## src/rtl/dcache_pkg.sv

```systemverilog
// Shared definitions for the direct-mapped data cache and its miss handler.
// Holds the miss-handler state encoding, the default geometry and the
// address-field widths derived from it, plus a block-alignment helper.
package dcache_pkg;

  localparam int unsigned ADDR_W       = 32;
  localparam int unsigned BLOCK_SIZE_D = 128;
  localparam int unsigned NUM_ENTS_D   = 64;

  localparam int unsigned OFFSET_W = $clog2(BLOCK_SIZE_D / 8);
  localparam int unsigned INDEX_W  = $clog2(NUM_ENTS_D);
  localparam int unsigned TAG_W    = ADDR_W - OFFSET_W - INDEX_W;

  typedef enum logic [2:0] {
    IDLE,
    FILL_REQ,
    FILL_WAIT,
    REPAIR,
    WB_REQ,
    DONE
  } miss_state_t;

  // Clear the byte-offset bits so the address points at the start of a block.
  function automatic logic [ADDR_W-1:0] block_align(input logic [ADDR_W-1:0] addr,
                                                    input int unsigned   off_w);
    logic [ADDR_W-1:0] mask;
    mask = '1;
    mask = mask << off_w;
    return addr & mask;
  endfunction

endpackage

```

## src/rtl/sat_counter.sv

```systemverilog
// Saturating up-counter used for the miss-handler statistics.
// Ports: clk, rst (async active-low clear), inc (count this cycle),
//        count (current value; holds at all-ones).
module sat_counter #(
  parameter int unsigned W = 16
) (
  input  logic         clk,
  input  logic         rst,
  input  logic         inc,
  output logic [W-1:0] count
);

  always_ff @(posedge clk or negedge rst) begin
    if (!rst) begin
      count <= '0;
    end else if (inc && (count != '1)) begin
      count <= count + 1'b1;
    end
  end

endmodule

```

## src/rtl/dcache_miss_handler.sv

```systemverilog
// Miss/refill engine between the direct-mapped data cache and main memory.
// Accepts one miss at a time, reads the missing block, merges store data on a
// write miss, repairs the cache line and writes back a dirty victim if the
// cache reports one. The load/store stage replays after miss_done_o.
// Ports:
//   clk, rst                 clock, asynchronous active-low reset
//   miss_*                   miss request from load/store stage, done pulse
//   mem_req_*, mem_resp_*    block read/write interface to memory
//   cache_*                  repair write into the cache
//   wb_evicted_*             dirty victim reported by the cache during repair
//   stat_misses_o/stat_wbs_o saturating statistics counters
module dcache_miss_handler
  import dcache_pkg::*;
#(
  parameter int unsigned BLOCK_SIZE = 128,
  parameter int unsigned NUM_ENTS   = 64,
  parameter int unsigned CNT_W      = 16
) (
  input  logic                  clk,
  input  logic                  rst,
  input  logic                  miss_valid_i,
  output logic                  miss_ready_o,
  input  logic [31:0]           miss_addr_i,
  input  logic                  miss_is_wr_i,
  input  logic [31:0]           miss_wdata_i,
  output logic                  miss_done_o,
  output logic                  mem_req_valid_o,
  input  logic                  mem_req_ready_i,
  output logic                  mem_req_we_o,
  output logic [31:0]           mem_req_addr_o,
  output logic [BLOCK_SIZE-1:0] mem_req_wdata_o,
  input  logic                  mem_resp_valid_i,
  input  logic [BLOCK_SIZE-1:0] mem_resp_data_i,
  output logic                  cache_wr_en_o,
  output logic                  cache_is_repair_o,
  output logic [31:0]           cache_wr_addr_o,
  output logic [BLOCK_SIZE-1:0] cache_repair_data_o,
  output logic                  cache_repair_dirty_o,
  input  logic                  wb_evicted_en_i,
  input  logic [BLOCK_SIZE-1:0] wb_evicted_block_i,
  input  logic [31:0]           wb_evicted_addr_i,
  output logic [CNT_W-1:0]      stat_misses_o,
  output logic [CNT_W-1:0]      stat_wbs_o
);

  localparam int unsigned OFF_W = $clog2(BLOCK_SIZE / 8);
  localparam int unsigned IDX_W = $clog2(NUM_ENTS);

  if ((BLOCK_SIZE < 32) || ((BLOCK_SIZE % 32) != 0) || (NUM_ENTS < 1) ||
      ((OFF_W + IDX_W) >= 32)) begin : g_bad_cfg
    $error("dcache_miss_handler: unsupported BLOCK_SIZE/NUM_ENTS");
  end

  miss_state_t state_q, state_d;

  logic [31:0]           lat_addr;
  logic                  lat_is_wr;
  logic [31:0]           lat_wdata;
  logic [BLOCK_SIZE-1:0] lat_block;
  logic [31:0]           vic_addr;
  logic [BLOCK_SIZE-1:0] vic_block;
  logic [BLOCK_SIZE-1:0] merged;
  int unsigned           word_idx;

  logic miss_accept;
  logic wb_accept;

  assign miss_accept = (state_q == IDLE) && miss_valid_i;
  assign wb_accept   = (state_q == WB_REQ) && mem_req_ready_i;

  // Word select taken from the byte offset shifted down by 2; written as a
  // shift so a single-word block (zero-width select) needs no special case.
  always_comb begin
    word_idx = 32'(lat_addr[OFF_W-1:0]) >> 2;
    merged   = mem_resp_data_i;
    if (lat_is_wr) begin
      merged[32*word_idx +: 32] = lat_wdata;
    end
  end

  always_ff @(posedge clk or negedge rst) begin
    if (!rst) begin
      state_q <= IDLE;
    end else begin
      state_q <= state_d;
    end
  end

  always_comb begin
    state_d = state_q;
    unique case (state_q)
      IDLE:      if (miss_valid_i)     state_d = FILL_REQ;
      FILL_REQ:  if (mem_req_ready_i)  state_d = FILL_WAIT;
      FILL_WAIT: if (mem_resp_valid_i) state_d = REPAIR;
      REPAIR:    state_d = wb_evicted_en_i ? WB_REQ : DONE;
      WB_REQ:    if (mem_req_ready_i)  state_d = DONE;
      DONE:      state_d = IDLE;
      default:   state_d = IDLE;
    endcase
  end

  always_ff @(posedge clk or negedge rst) begin
    if (!rst) begin
      lat_addr  <= '0;
      lat_is_wr <= 1'b0;
      lat_wdata <= '0;
      lat_block <= '0;
      vic_addr  <= '0;
      vic_block <= '0;
    end else begin
      if (miss_accept) begin
        lat_addr  <= miss_addr_i;
        lat_is_wr <= miss_is_wr_i;
        lat_wdata <= miss_wdata_i;
      end
      if ((state_q == FILL_WAIT) && mem_resp_valid_i) begin
        lat_block <= merged;
      end
      if ((state_q == REPAIR) && wb_evicted_en_i) begin
        vic_addr  <= wb_evicted_addr_i;
        vic_block <= wb_evicted_block_i;
      end
    end
  end

  // Outputs decode only the state register and latched data, so nothing on
  // the memory input side reaches the memory request outputs combinationally.
  always_comb begin
    miss_ready_o         = 1'b0;
    miss_done_o          = 1'b0;
    mem_req_valid_o      = 1'b0;
    mem_req_we_o         = 1'b0;
    mem_req_addr_o       = '0;
    mem_req_wdata_o      = '0;
    cache_wr_en_o        = 1'b0;
    cache_is_repair_o    = 1'b0;
    cache_wr_addr_o      = '0;
    cache_repair_data_o  = '0;
    cache_repair_dirty_o = 1'b0;
    unique case (state_q)
      IDLE: miss_ready_o = 1'b1;
      FILL_REQ: begin
        mem_req_valid_o = 1'b1;
        mem_req_addr_o  = block_align(lat_addr, OFF_W);
      end
      REPAIR: begin
        cache_wr_en_o        = 1'b1;
        cache_is_repair_o    = 1'b1;
        cache_wr_addr_o      = lat_addr;
        cache_repair_data_o  = lat_block;
        cache_repair_dirty_o = lat_is_wr;
      end
      WB_REQ: begin
        mem_req_valid_o = 1'b1;
        mem_req_we_o    = 1'b1;
        mem_req_addr_o  = block_align(vic_addr, OFF_W);
        mem_req_wdata_o = vic_block;
      end
      DONE: miss_done_o = 1'b1;
      default: ;
    endcase
  end

  sat_counter #(.W(CNT_W)) u_stat_misses (
    .clk   (clk),
    .rst   (rst),
    .inc   (miss_accept),
    .count (stat_misses_o)
  );

  sat_counter #(.W(CNT_W)) u_stat_wbs (
    .clk   (clk),
    .rst   (rst),
    .inc   (wb_accept),
    .count (stat_wbs_o)
  );

endmodule

```

## config.mk

```make
export PLATFORM = asap7
export DESIGN_NAME = dcache_miss_handler
export DESIGN_NICKNAME = d
export VERILOG_FILES = /design/src/rtl/dcache_pkg.sv /design/src/rtl/sat_counter.sv /design/src/rtl/dcache_miss_handler.sv
export SDC_FILE = /design/constraint.sdc
export NUM_CORES = 1
export LEC_CHECK = 0
export BUFFER_PORTS_ARGS = -buffer_cell BUFx2_ASAP7_75t_R
export CAP_MARGIN = 20
export CORE_ASPECT_RATIO = 0.9
export CORE_UTILIZATION = 50
export CORNER = WC
export DETAILED_ROUTE_END_ITERATION = 7
export GPL_ROUTABILITY_DRIVEN = 0
export PLACE_DENSITY = 0.8
export SKIP_CTS_REPAIR_TIMING = 1
export SYNTH_ARGS = -nofsm -noshare
export SYNTH_HDL_FRONTEND = slang
export SYNTH_SLANG_ARGS = --single-unit
```

## constraint.sdc

```tcl
# times in ps, capacitances in fF
create_clock -name clk -period 600 [get_ports clk]
set_input_delay 30 -clock clk [delete_from_list [all_inputs] [get_ports clk]]
set_output_delay 30 -clock clk [all_outputs]
set_load 0.5 [all_outputs]
```

Word-level counts from Yosys, hierarchy flattened
Cells that the tools add are included.

storage, ports and cells
  output and inout bits = 359
  word-level logic and storage cells = 52
  register bits = 388
  bits of input ports = 359

operators by class
  shift operators = 2
  equal/unequal tests = 11
  $add $sub $neg = 3
  mux-type cells = 18
  reduce and logical (&&, ||, !) cells = 9

operators by type and width
  operator                                                 number
  two-way mux 128 bit                                      3
  bitwise mux 128 bit                                      1
  variable shift 32 x 34 -> 128 bit, first input constant  1
  variable part select 32 x 34 -> 128 bit                  1
  one-hot mux 32 bit (2 select lines)                      1
  negator 7 -> 34 bit                                      1
  adder 16 x 1 -> 16 bit, second input constant            2
  two-way mux 32 bit                                       1
  != test 16 bit, second input constant                    2
  one-hot mux 3 bit (5 select lines)                       1
  two-way mux 3 bit                                        4
  != test 2 bit, second input constant                     4
  two-way mux 1 bit                                        7
  equality test 3 x 2 -> 1 bit, second input constant      2
  equality test 3 bit, second input constant               2
  logical AND 1 bit                                        6
  AND reduction 4 bit                                      1
  equality test 3 x 1 -> 1 bit, second input constant      1
  logical NOT 3 bit                                        1
  OR reduction 2 bit                                       1

Logic depth before layout (Yosys ltp)
Gate-level depths: netlist of run 1.

  depth in word-level cells = 4
  mapped depth = 8
  depth with buffers taken out = 5

Modules after synthesis
A second synthesis of run 1 with hierarchy kept.

second synthesis, totals
  cells, all modules = 1846
  area, all modules = 284.004 um^2

modules (own cells, without submodules)
  module               area an instance (um^2)  times used  sequential area each (um^2)  cells an instance
  dcache_miss_handler  259.801                  1           133.436                      1688
  sat_counter          12.101                   2           6.065                        79

Worst setup path after synthesis of run 1
Ideal clock, no wire load.

  path type = register to output
  start point = register state_q[0]
  end point = output port cache_wr_en_o
  buffers on the path = 5
  data required time = 570.0 ps
  path slack = 150.0 ps
  arrival = 420.0 ps
  stages on the path, launching flop included = 8
  cells stage by stage = DFFASRHQNx1 BUFx2 OR3x1 BUFx2 BUFx3 BUFx2 INVx1 BUFx2

on the way
  word-level cells in the longest chain between the ends = 2

RTL lines
  what                          line                       text
  from (decl)                   dcache_miss_handler.sv:54  miss_state_t state_q, state_d;
  from (signal assigned)        dcache_miss_handler.sv:85  state_q <= state_d;
  equality test 3 x 2 -> 1 bit  n/a
  two-way mux 1 bit             n/a
  to (decl)                     dcache_miss_handler.sv:34  output logic cache_wr_en_o,

Every way passes these cells.

Final worst setup path of run 1
  start point = register state_q[2]
  end point = output port cache_wr_addr_o[5]

on the way
  word-level cells in the longest chain between the ends = 2

RTL lines
  what                          line                        text
  equality test 3 x 2 -> 1 bit  dcache_miss_handler.sv:140  unique case (state_q)
  two-way mux 32 bit            dcache_miss_handler.sv:140
  to (decl)                     dcache_miss_handler.sv:36   output logic [31:0] cache_wr_addr_o,

Every way passes these cells.

==> results of run 1 <==
-- area by class of cell --
class                           count  area (µm²)
Tap cell                          211        6.15
Tie cell                          388        17.0
Timing Repair Buffer             1434         107
Clock inverter                     11        1.31
Multi-Input combinational cell   1271         124
Inverter                          143        6.30
Fill cell                        2302         158
Clock buffer                       30        8.12
Sequential cell                   384         146
-- power by group through the flow --
stage | combinational (mW) | sequential (mW) | clock (mW)
after global placement | 1.08 | 1.32 | 0
after detailed placement | 1.09 | 1.33 | 0
after global routing | 1.46 | 1.35 | 0.473
after CTS | 1.10 | 1.32 | 0.451
final | 1.41 | 1.34 | 0.458
after floorplan | 0.821 | 1.27 | 0
-- layer usage --
layer	track usage, %	part of all wire [%]	routed length, µm
M7	0	0	0
M6	0	0.056	6
M5	6.48	7.7	831
M4	6.64	17	1840
M3	28.5	50	5330
M2	32.5	25	2720
-- cells in the mapped netlist (all sizes together), types with 5 or more instances --
cell,count
AND2,6
AND3,12
AND4,5
AO21,291
AOI21,131
BUF,170
DFFASRHQN,384
INV,143
NAND2,41
NOR2,519
OA21,6
OA211,129
OAI21,5
OAI22,28
OR3,14
OR4,48
OR5,6
XNOR2,16
-- registers in the layout (all words and copies together), names as in the netlist --
signal	cells
lat_wdata	32
vic_block	128
lat_block	128
state_q	3
lat_is_wr	1
u_stat_wbs.count	16
vic_addr	28
lat_addr	32
u_stat_misses.count	16
-- worst max path at each step --
stage                     slack (ps)  startpoint             endpoint
after floorplan                  150  state_q[0]        cache_wr_en_o
after global placement            92  state_q[0]         lat_addr[29]
after detailed placement          84  state_q[0]         lat_addr[30]
after CTS                        -39  state_q[0]  mem_req_wdata_o[33]
after global routing              -6  state_q[2]   cache_wr_addr_o[4]
final                              4  state_q[2]   cache_wr_addr_o[5]
-- stage by stage --
stage,std cells,setup TNS [ps],power [mW]
floorplan,2356,0,2.09
finish,3872,0,3.21
global placement,3177,0,2.40
CTS,3218,-2863,2.87
detailed placement,3177,0,2.42
global route,3872,-18.1,3.28
-- kinds of logic after synthesis --
family / Yosys count / share of synthesized area (%)
compound gates: 593 / 21.4
other cells: 2 / 0.0304
simple gates: 662 / 20.6
xor+xnor: 16 / 0.911
buf+inv: 313 / 6.60
flops: 384 / 50.5
==> flow_summary.ini, run 1 <==
[critical_path]
cp_data_required_time_ps = 570
slowest_stage = DFFASRHQNx1
r2r-start = state_q[0]
critPathMaxFanout = 37
cp.depth = 5
r2r_cells = 7
slowest_delay_ps = 115
crit_type = reg -> out
endpoint_kind = output pin
rrSetupSlack_ps = 25
path_cells = INVx1, OR3x1, BUFx5, NOR2x1, BUFx2
cp.arrival_ps = 566
r2r-end = lat_addr[30]
cp-start-kind = flip-flop
crit_family = buffers and inverters
path_buf_inv = 3

[logic_synthesis]
synthFlopType = DFFASRHQNx1
synth_cells = 1970
yosys_register_bits = 384
ys_seq_area_share_pct = 50.5
yosysTopAreaCell = DFFASRHQNx1
async_flop_share_pct = 100
synth_warnings = 1
syn_avg_cell_area_um2 = 0.146
netlist_area_um2 = 288
synth_area_leaders = DFFASRHQNx1, NOR2x1, AO21x1, AOI21x1, OA211x2
netlist.area_leader.share_pct = 50.5
synth.distinct_cells = 33

[die]
initial_utilization_pct = 50.3
coreArea_um2 = 573
fp.dieH_um = 24.8
rows = 84
dieArea_um2 = 677
die_x_um = 27.3
num_io_pins = 718

[cells_and_area]
num_antenna_cells = 0
nets = 4004
syn2layout_area_growth_pct = 43.9
layout_commonest_cell = BUFx2
final_cell_mix = BUFx2, NOR2x1, DFFASRHQNx1, TIEHIx1, AO21x1
drive_gt1_share_pct = 44.9
final_util_pct = 72.3
fin_area_um2 = 415

[sta]
fmax_mhz = 1680
rsz0062_at_grt = true
setup_viol = 0
setup_slack_ps = 3.57
worstMarginPinSlew_ps = 243
finalHoldViolations = 148
skew_ps = 15.9
period_share_pct = 99.4
slew_violations = 0
fin_crit_ps = 596
holdWs_ps = -70.1
worst_slew_margin_rel_pct = 24.2

[routing]
first_pass_iters = 5
first_iter_violations = 729
detail_route.wl_per_cell_um = 2.77
via_count = 28600
drc = 0
ant_nets = 0
drt_wl_total_mm = 10.7
avgViaCountPerCell = 7.38

[clock_tree]
cts_sinks = 384
clk_path_buf_depth = 3
cts_tree = built
cts_root_buf = BUFx8
clk_pin_slew_ps = 24
cts_made_buffers = 23
clock_latency_ps = 139
htreeDepth = 1

[place]
place_area_um2 = 357
place.port_buffers = 709
dp_hpwl_mm = 6.67
pre_cts_ws_ps = 84.5

[grt]
gr-total-overflow = 0
grt_max_degree = 79
grt_pass1_vias = 21700
grt_pass1_wl_mm = 12.7
groute.usage.overall_pct = 14.9

[power_and_ir_drop]
power.switching_mw = 1.22
comb_power_share_pct = 44.0
p_int_mw = 1.98
p_leak_nw = 4500
power_density_nw_per_um2 = 7740
pwr-share-clk_pct = 14.3
seq_power_share_pct = 41.7
swShare_pct = 38.2
ir_drop_mv = 3.50

[worst_hold_path]
min_to = lat_wdata[23]
whs_path_depth = 2
holdCritStartpoint = miss_wdata_i[23]
hp-class = in -> reg

[outcome]
failed_checks = hold timing
outcome = finished with violations

[flow_run]
maxCapViolCount = 0
(Power assumes the default switching activity.)
==> inputs of run 2 (changes only) <==
--- a/config.mk
+++ b/config.mk
@@ -13,6 +13,7 @@
 export DETAILED_ROUTE_END_ITERATION = 7
 export GPL_ROUTABILITY_DRIVEN = 0
 export PLACE_DENSITY = 0.8
+export REMOVE_ABC_BUFFERS = 1
 export SKIP_CTS_REPAIR_TIMING = 1
 export SYNTH_ARGS = -nofsm -noshare
 export SYNTH_HDL_FRONTEND = slang
==> flow_summary.ini, run 2 (same netlist as run 1, synthesis figures left out) <==
[outcome]
outcome = finished with violations
failed_checks = hold timing

[cells_and_area]
syn2layout_area_growth_pct = 43.7
layout_commonest_cell = BUFx2
drive_gt1_share_pct = 44.7
fillers = 2356
num_antenna_cells = 0
multiInputGateArea_um2 = 124
nets = 3994
final_cell_mix = BUFx2, NOR2x1, DFFASRHQNx1, TIEHIx1, AO21x1
fin_area_um2 = 414
seq_area_um2 = 146
reg_top3 = lat_block (128), vic_block (128)

[critical_path]
crit_type = reg -> out
cp-start-kind = flip-flop
critPathMaxFanout = 12
cp_data_required_time_ps = 570
rrSetupSlack_ps = 23
r2r-start = state_q[0]
endpoint_kind = output pin
cp.arrival_ps = 560
r2r-end = vic_block[21]
r2r_cells = 8

[sta]
worst_slew_margin_rel_pct = 18.6
period_share_pct = 98.4
tns_ps = 0
holdWs_ps = -70.9
setup_viol = 0
fmax_mhz = 1690
worstMarginPinSlew_ps = 260
finalHoldViolations = 155
fin_crit_ps = 590
skew_ps = 14.3
slew_violations = 0

[die]
coreArea_um2 = 573
fp.dieH_um = 24.8
dieArea_um2 = 677
num_io_pins = 718
rows = 84
initial_utilization_pct = 50.3
die_x_um = 27.3

[power_and_ir_drop]
ir_drop_mv = 3.25
pwr-share-clk_pct = 14.4
seq_power_share_pct = 41.6
swShare_pct = 37.9
p_leak_nw = 4500
comb_power_share_pct = 44.0
power.switching_mw = 1.22
power_density_nw_per_um2 = 7740
p_int_mw = 1.99

[grt]
grt_max_degree = 84
groute.usage.overall_pct = 15.1
gr-total-overflow = 0
grt_pass1_wl_mm = 12.8
grt_pass1_vias = 21400

[place]
place_area_um2 = 357
place.port_buffers = 709
dp_hpwl_mm = 6.67

[clock_tree]
clk_path_buf_depth = 3
cts_root_buf = BUFx8
cts_tree = built
cts_made_buffers = 23
htreeDepth = 1
cts_sinks = 384
clock_latency_ps = 136
clk_pin_slew_ps = 25

[worst_hold_path]
holdCritStartpoint = miss_wdata_i[8]
hp-class = in -> reg
whs_path_depth = 2
min_to = lat_wdata[8]

[routing]
first_iter_violations = 776
detail_route.wl_per_cell_um = 2.73
drc = 0
first_pass_iters = 5
ant_nets = 0
avgViaCountPerCell = 7.29
drt_wl_total_mm = 10.6
via_count = 28100

[flow_run]
maxCapViolCount = 0
run 2: how the worst max path moves through the flow:
| stage | depth (start not counted) | startpoint | end |
|---|---|---|---|
| final | 6 | state_q[0] | mem_req_addr_o[19] |
| after global routing | 6 | state_q[0] | mem_req_addr_o[19] |
| after CTS | 6 | state_q[1] | mem_req_addr_o[19] |
| after detailed placement | 7 | state_q[0] | vic_block[21] |
| after global placement | 6 | state_q[0] | vic_block[20] |
| after floorplan | 4 | state_q[0] | vic_addr[10] |
run 2: metal layers:
| metal | vias up | wire (µm) | part of all wire [%] | GRT usage, % |
|---|---|---|---|---|
| M2 | 14600 | 2710 | 26 | 32.3 |
| M3 | 3461 | 5110 | 48 | 27.3 |
| M6 | 0 | 7 | 0.066 | 0 |
| M1 | 9461 | - | - | - |
| M5 | 14 | 760 | 7.2 | 7.08 |
| M7 | - | 0 | 0 | 0 |
| M4 | 633 | 1970 | 19 | 8.66 |
run 2: cell type report:
class / count / share of cell area [%]
Clock buffer: 33 / 2.06
Clock inverter: 8 / 0.253
Inverter: 143 / 1.52
Multi-Input combinational cell: 1271 / 29.8
Sequential cell: 384 / 35.1
Tap cell: 211 / 1.49
Tie cell: 388 / 4.10
Timing Repair Buffer: 1424 / 25.6
run 2: power groups by stage:
| stage | logic, mW | clock network (mW) | registers, mW |
|---|---|---|---|
| floorplan | 0.999 | 0 | 1.29 |
| global placement | 1.09 | 0 | 1.32 |
| detailed placement | 1.11 | 0 | 1.32 |
| CTS | 1.11 | 0.456 | 1.32 |
| global route | 1.46 | 0.477 | 1.34 |
| finish | 1.41 | 0.462 | 1.33 |
run 2: through the flow:
step | util, % | power, mW | cells | setup WS, ps
global route | 72.3 | 3.28 | 3862 | -2.47
floorplan | - | 2.29 | 2186 | -1537
finish | 72.3 | 3.21 | 3862 | 9.76
CTS | 64.0 | 2.88 | 3213 | -37.6
global placement | 62.3 | 2.41 | 3172 | 103
detailed placement | 62.3 | 2.43 | 3172 | 94.9
run 2: critical path, cell delays in order, from the launching register on:
cell and delay (ps):
DFFASRHQNx1 115, NAND2x1 57, OR2x6 67, BUFx6f 45, BUFx2 54, OAI22x1 31, BUFx2 45
==> inputs of run 3 (changes only) <==
==> constraint.sdc (replaced) <==
# times in ps, capacitances in fF
create_clock -name clk -period 600 [get_ports clk]
set_input_delay 60 -clock clk [delete_from_list [all_inputs] [get_ports clk]]
set_output_delay 60 -clock clk [all_outputs]
set_load 0.5 [all_outputs]
==> flow_summary.ini, run 3 (same netlist as run 1, synthesis figures left out) <==
[place]
dp_hpwl_mm = 6.70
place.port_buffers = 709
dpl.cell_count = 3179
place_area_um2 = 358
pre_cts_ws_ps = 76.0

[routing]
first_iter_violations = 940
ant_nets = 0
wl_m3_mm = 4.81
drc = 0
first_pass_iters = 4
detail_route.wl_per_cell_um = 2.66
wl_m4_mm = 1.97
avgViaCountPerCell = 7.28
via_count = 27600
drt_wl_total_mm = 10.1
routedLengthm2_mm = 2.61

[critical_path]
crit_type = reg -> out
rrSetupSlack_ps = 42
cp_data_required_time_ps = 540
r2r-start = state_q[2]
cp-start-kind = flip-flop
critPathMaxFanout = 32
r2r_cells = 7
r2r-end = lat_addr[7]
cp-startpoint = state_q[1]
endpoint_kind = output pin
crit_end = cache_repair_data_o[82]
cp.arrival_ps = 533

[cells_and_area]
final_cells = 3786
drive_gt1_share_pct = 43.7
final_util_pct = 71.4
final_cell_mix = BUFx2, NOR2x1, DFFASRHQNx1, TIEHIx1, AO21x1
fin_area_um2 = 409
nets = 3918
layout_commonest_cell = BUFx2
num_antenna_cells = 0
syn2layout_area_growth_pct = 42.0
reg_top3 = lat_block (128), vic_block (128)

[power_and_ir_drop]
power_mw = 3.00
p_leak_nw = 4430
p_int_mw = 1.85
power.switching_mw = 1.14
seq_power_share_pct = 44.4
ir_drop_mv = 3.55
comb_power_share_pct = 40.4
power_density_nw_per_um2 = 7320
pwr-share-clk_pct = 15.2
swShare_pct = 38.0

[die]
dieArea_um2 = 677
coreArea_um2 = 573
fp.dieH_um = 24.8
num_io_pins = 718
die_x_um = 27.3
rows = 84
initial_utilization_pct = 50.3

[grt]
grt_max_degree = 79
grt_pass1_wl_mm = 12.8
gr-total-overflow = 0
grt_pass1_vias = 21600
groute.usage.overall_pct = 15.1

[clock_tree]
cts_root_buf = BUFx8
clk_path_buf_depth = 3
clk_pin_slew_ps = 22
htreeDepth = 1
cts_sinks = 384
cts_tree = built
clock_latency_ps = 133
cts_made_buffers = 23

[sta]
fin_crit_ps = 593
period_share_pct = 98.8
worstMarginPinSlew_ps = 232
setup_viol = 0
worst_slew_margin_rel_pct = 27.4
finalHoldViolations = 0
holdWs_ps = 6.22
tns_ps = 0
rsz0062_at_grt = true
fmax_mhz = 1690
slew_violations = 0
setup_slack_ps = 7.07
skew_ps = 13.5

[outcome]
outcome = finished, final reports clean

[flow_run]
maxCapViolCount = 0

[worst_hold_path]
hp-class = in -> reg
run 3: cell count changes in the layout (fill, tap and decap cells not counted), moves of 4 or more:
cell | previous run | this run
BUFx10 | 2 | 6
BUFx3 | 10 | 18
NOR2x1 | 519 | 514
NOR2x2 | 0 | 5
BUFx2 | 1385 | 1305
run 3: power by group through the flow:
stage	registers [mW]	clock network, mW	logic [mW]
2_1_floorplan	1.29	0	0.999
3_3_place_gp	1.32	0	1.09
3_5_place_dp	1.32	0	1.10
4_1_cts	1.31	0.453	1.11
5_1_grt	1.34	0.471	1.26
6_report	1.33	0.456	1.21
run 3: layout make-up:
| type | count | area (µm²) |
|---|---|---|
| tie | 388 | 17.0 |
| fill | 2292 | 164 |
| tap | 211 | 6.15 |
| timing repair buffer | 1348 | 101 |
| inverter | 143 | 6.30 |
| sequential | 384 | 146 |
| multi-input combinational | 1271 | 124 |
| clock buffer | 37 | 9.03 |
| clock inverter | 4 | 0.321 |
run 3: worst min path at each step:
stage	startpoint	endpoint	slack (ps)	depth (start not counted)
after CTS	rst	vic_block[39]	-55	1
after detailed placement	lat_block[19]	lat_block[19]	87	1
after floorplan	rst	lat_addr[0]	32	0
after global placement	lat_block[14]	lat_block[14]	86	1
final	mem_resp_data_i[41]	lat_block[41]	6	5
after global routing	wb_evicted_block_i[116]	vic_block[116]	0.2	4
run 3: layer usage:
| metal | vias to the layer above | part of all wire, % | global-route usage, % |
|---|---|---|---|
| M5 | 10 | 6.8 | 7.09 |
| M7 | - | 0 | 0 |
| M2 | 14300 | 26 | 32.5 |
| M4 | 617 | 20 | 8.79 |
| M1 | 9311 | - | - |
| M6 | 0 | 0.12 | 0.244 |
| M3 | 3348 | 48 | 27.0 |
run 3: critical path, cell delays in order, from the launching register on:
cell and delay, ps:
DFFASRHQNx1 116, BUFx3 47, OR3x1 56, BUFx6f 44, BUFx12f 50, NOR2x1 27
BUFx2 35
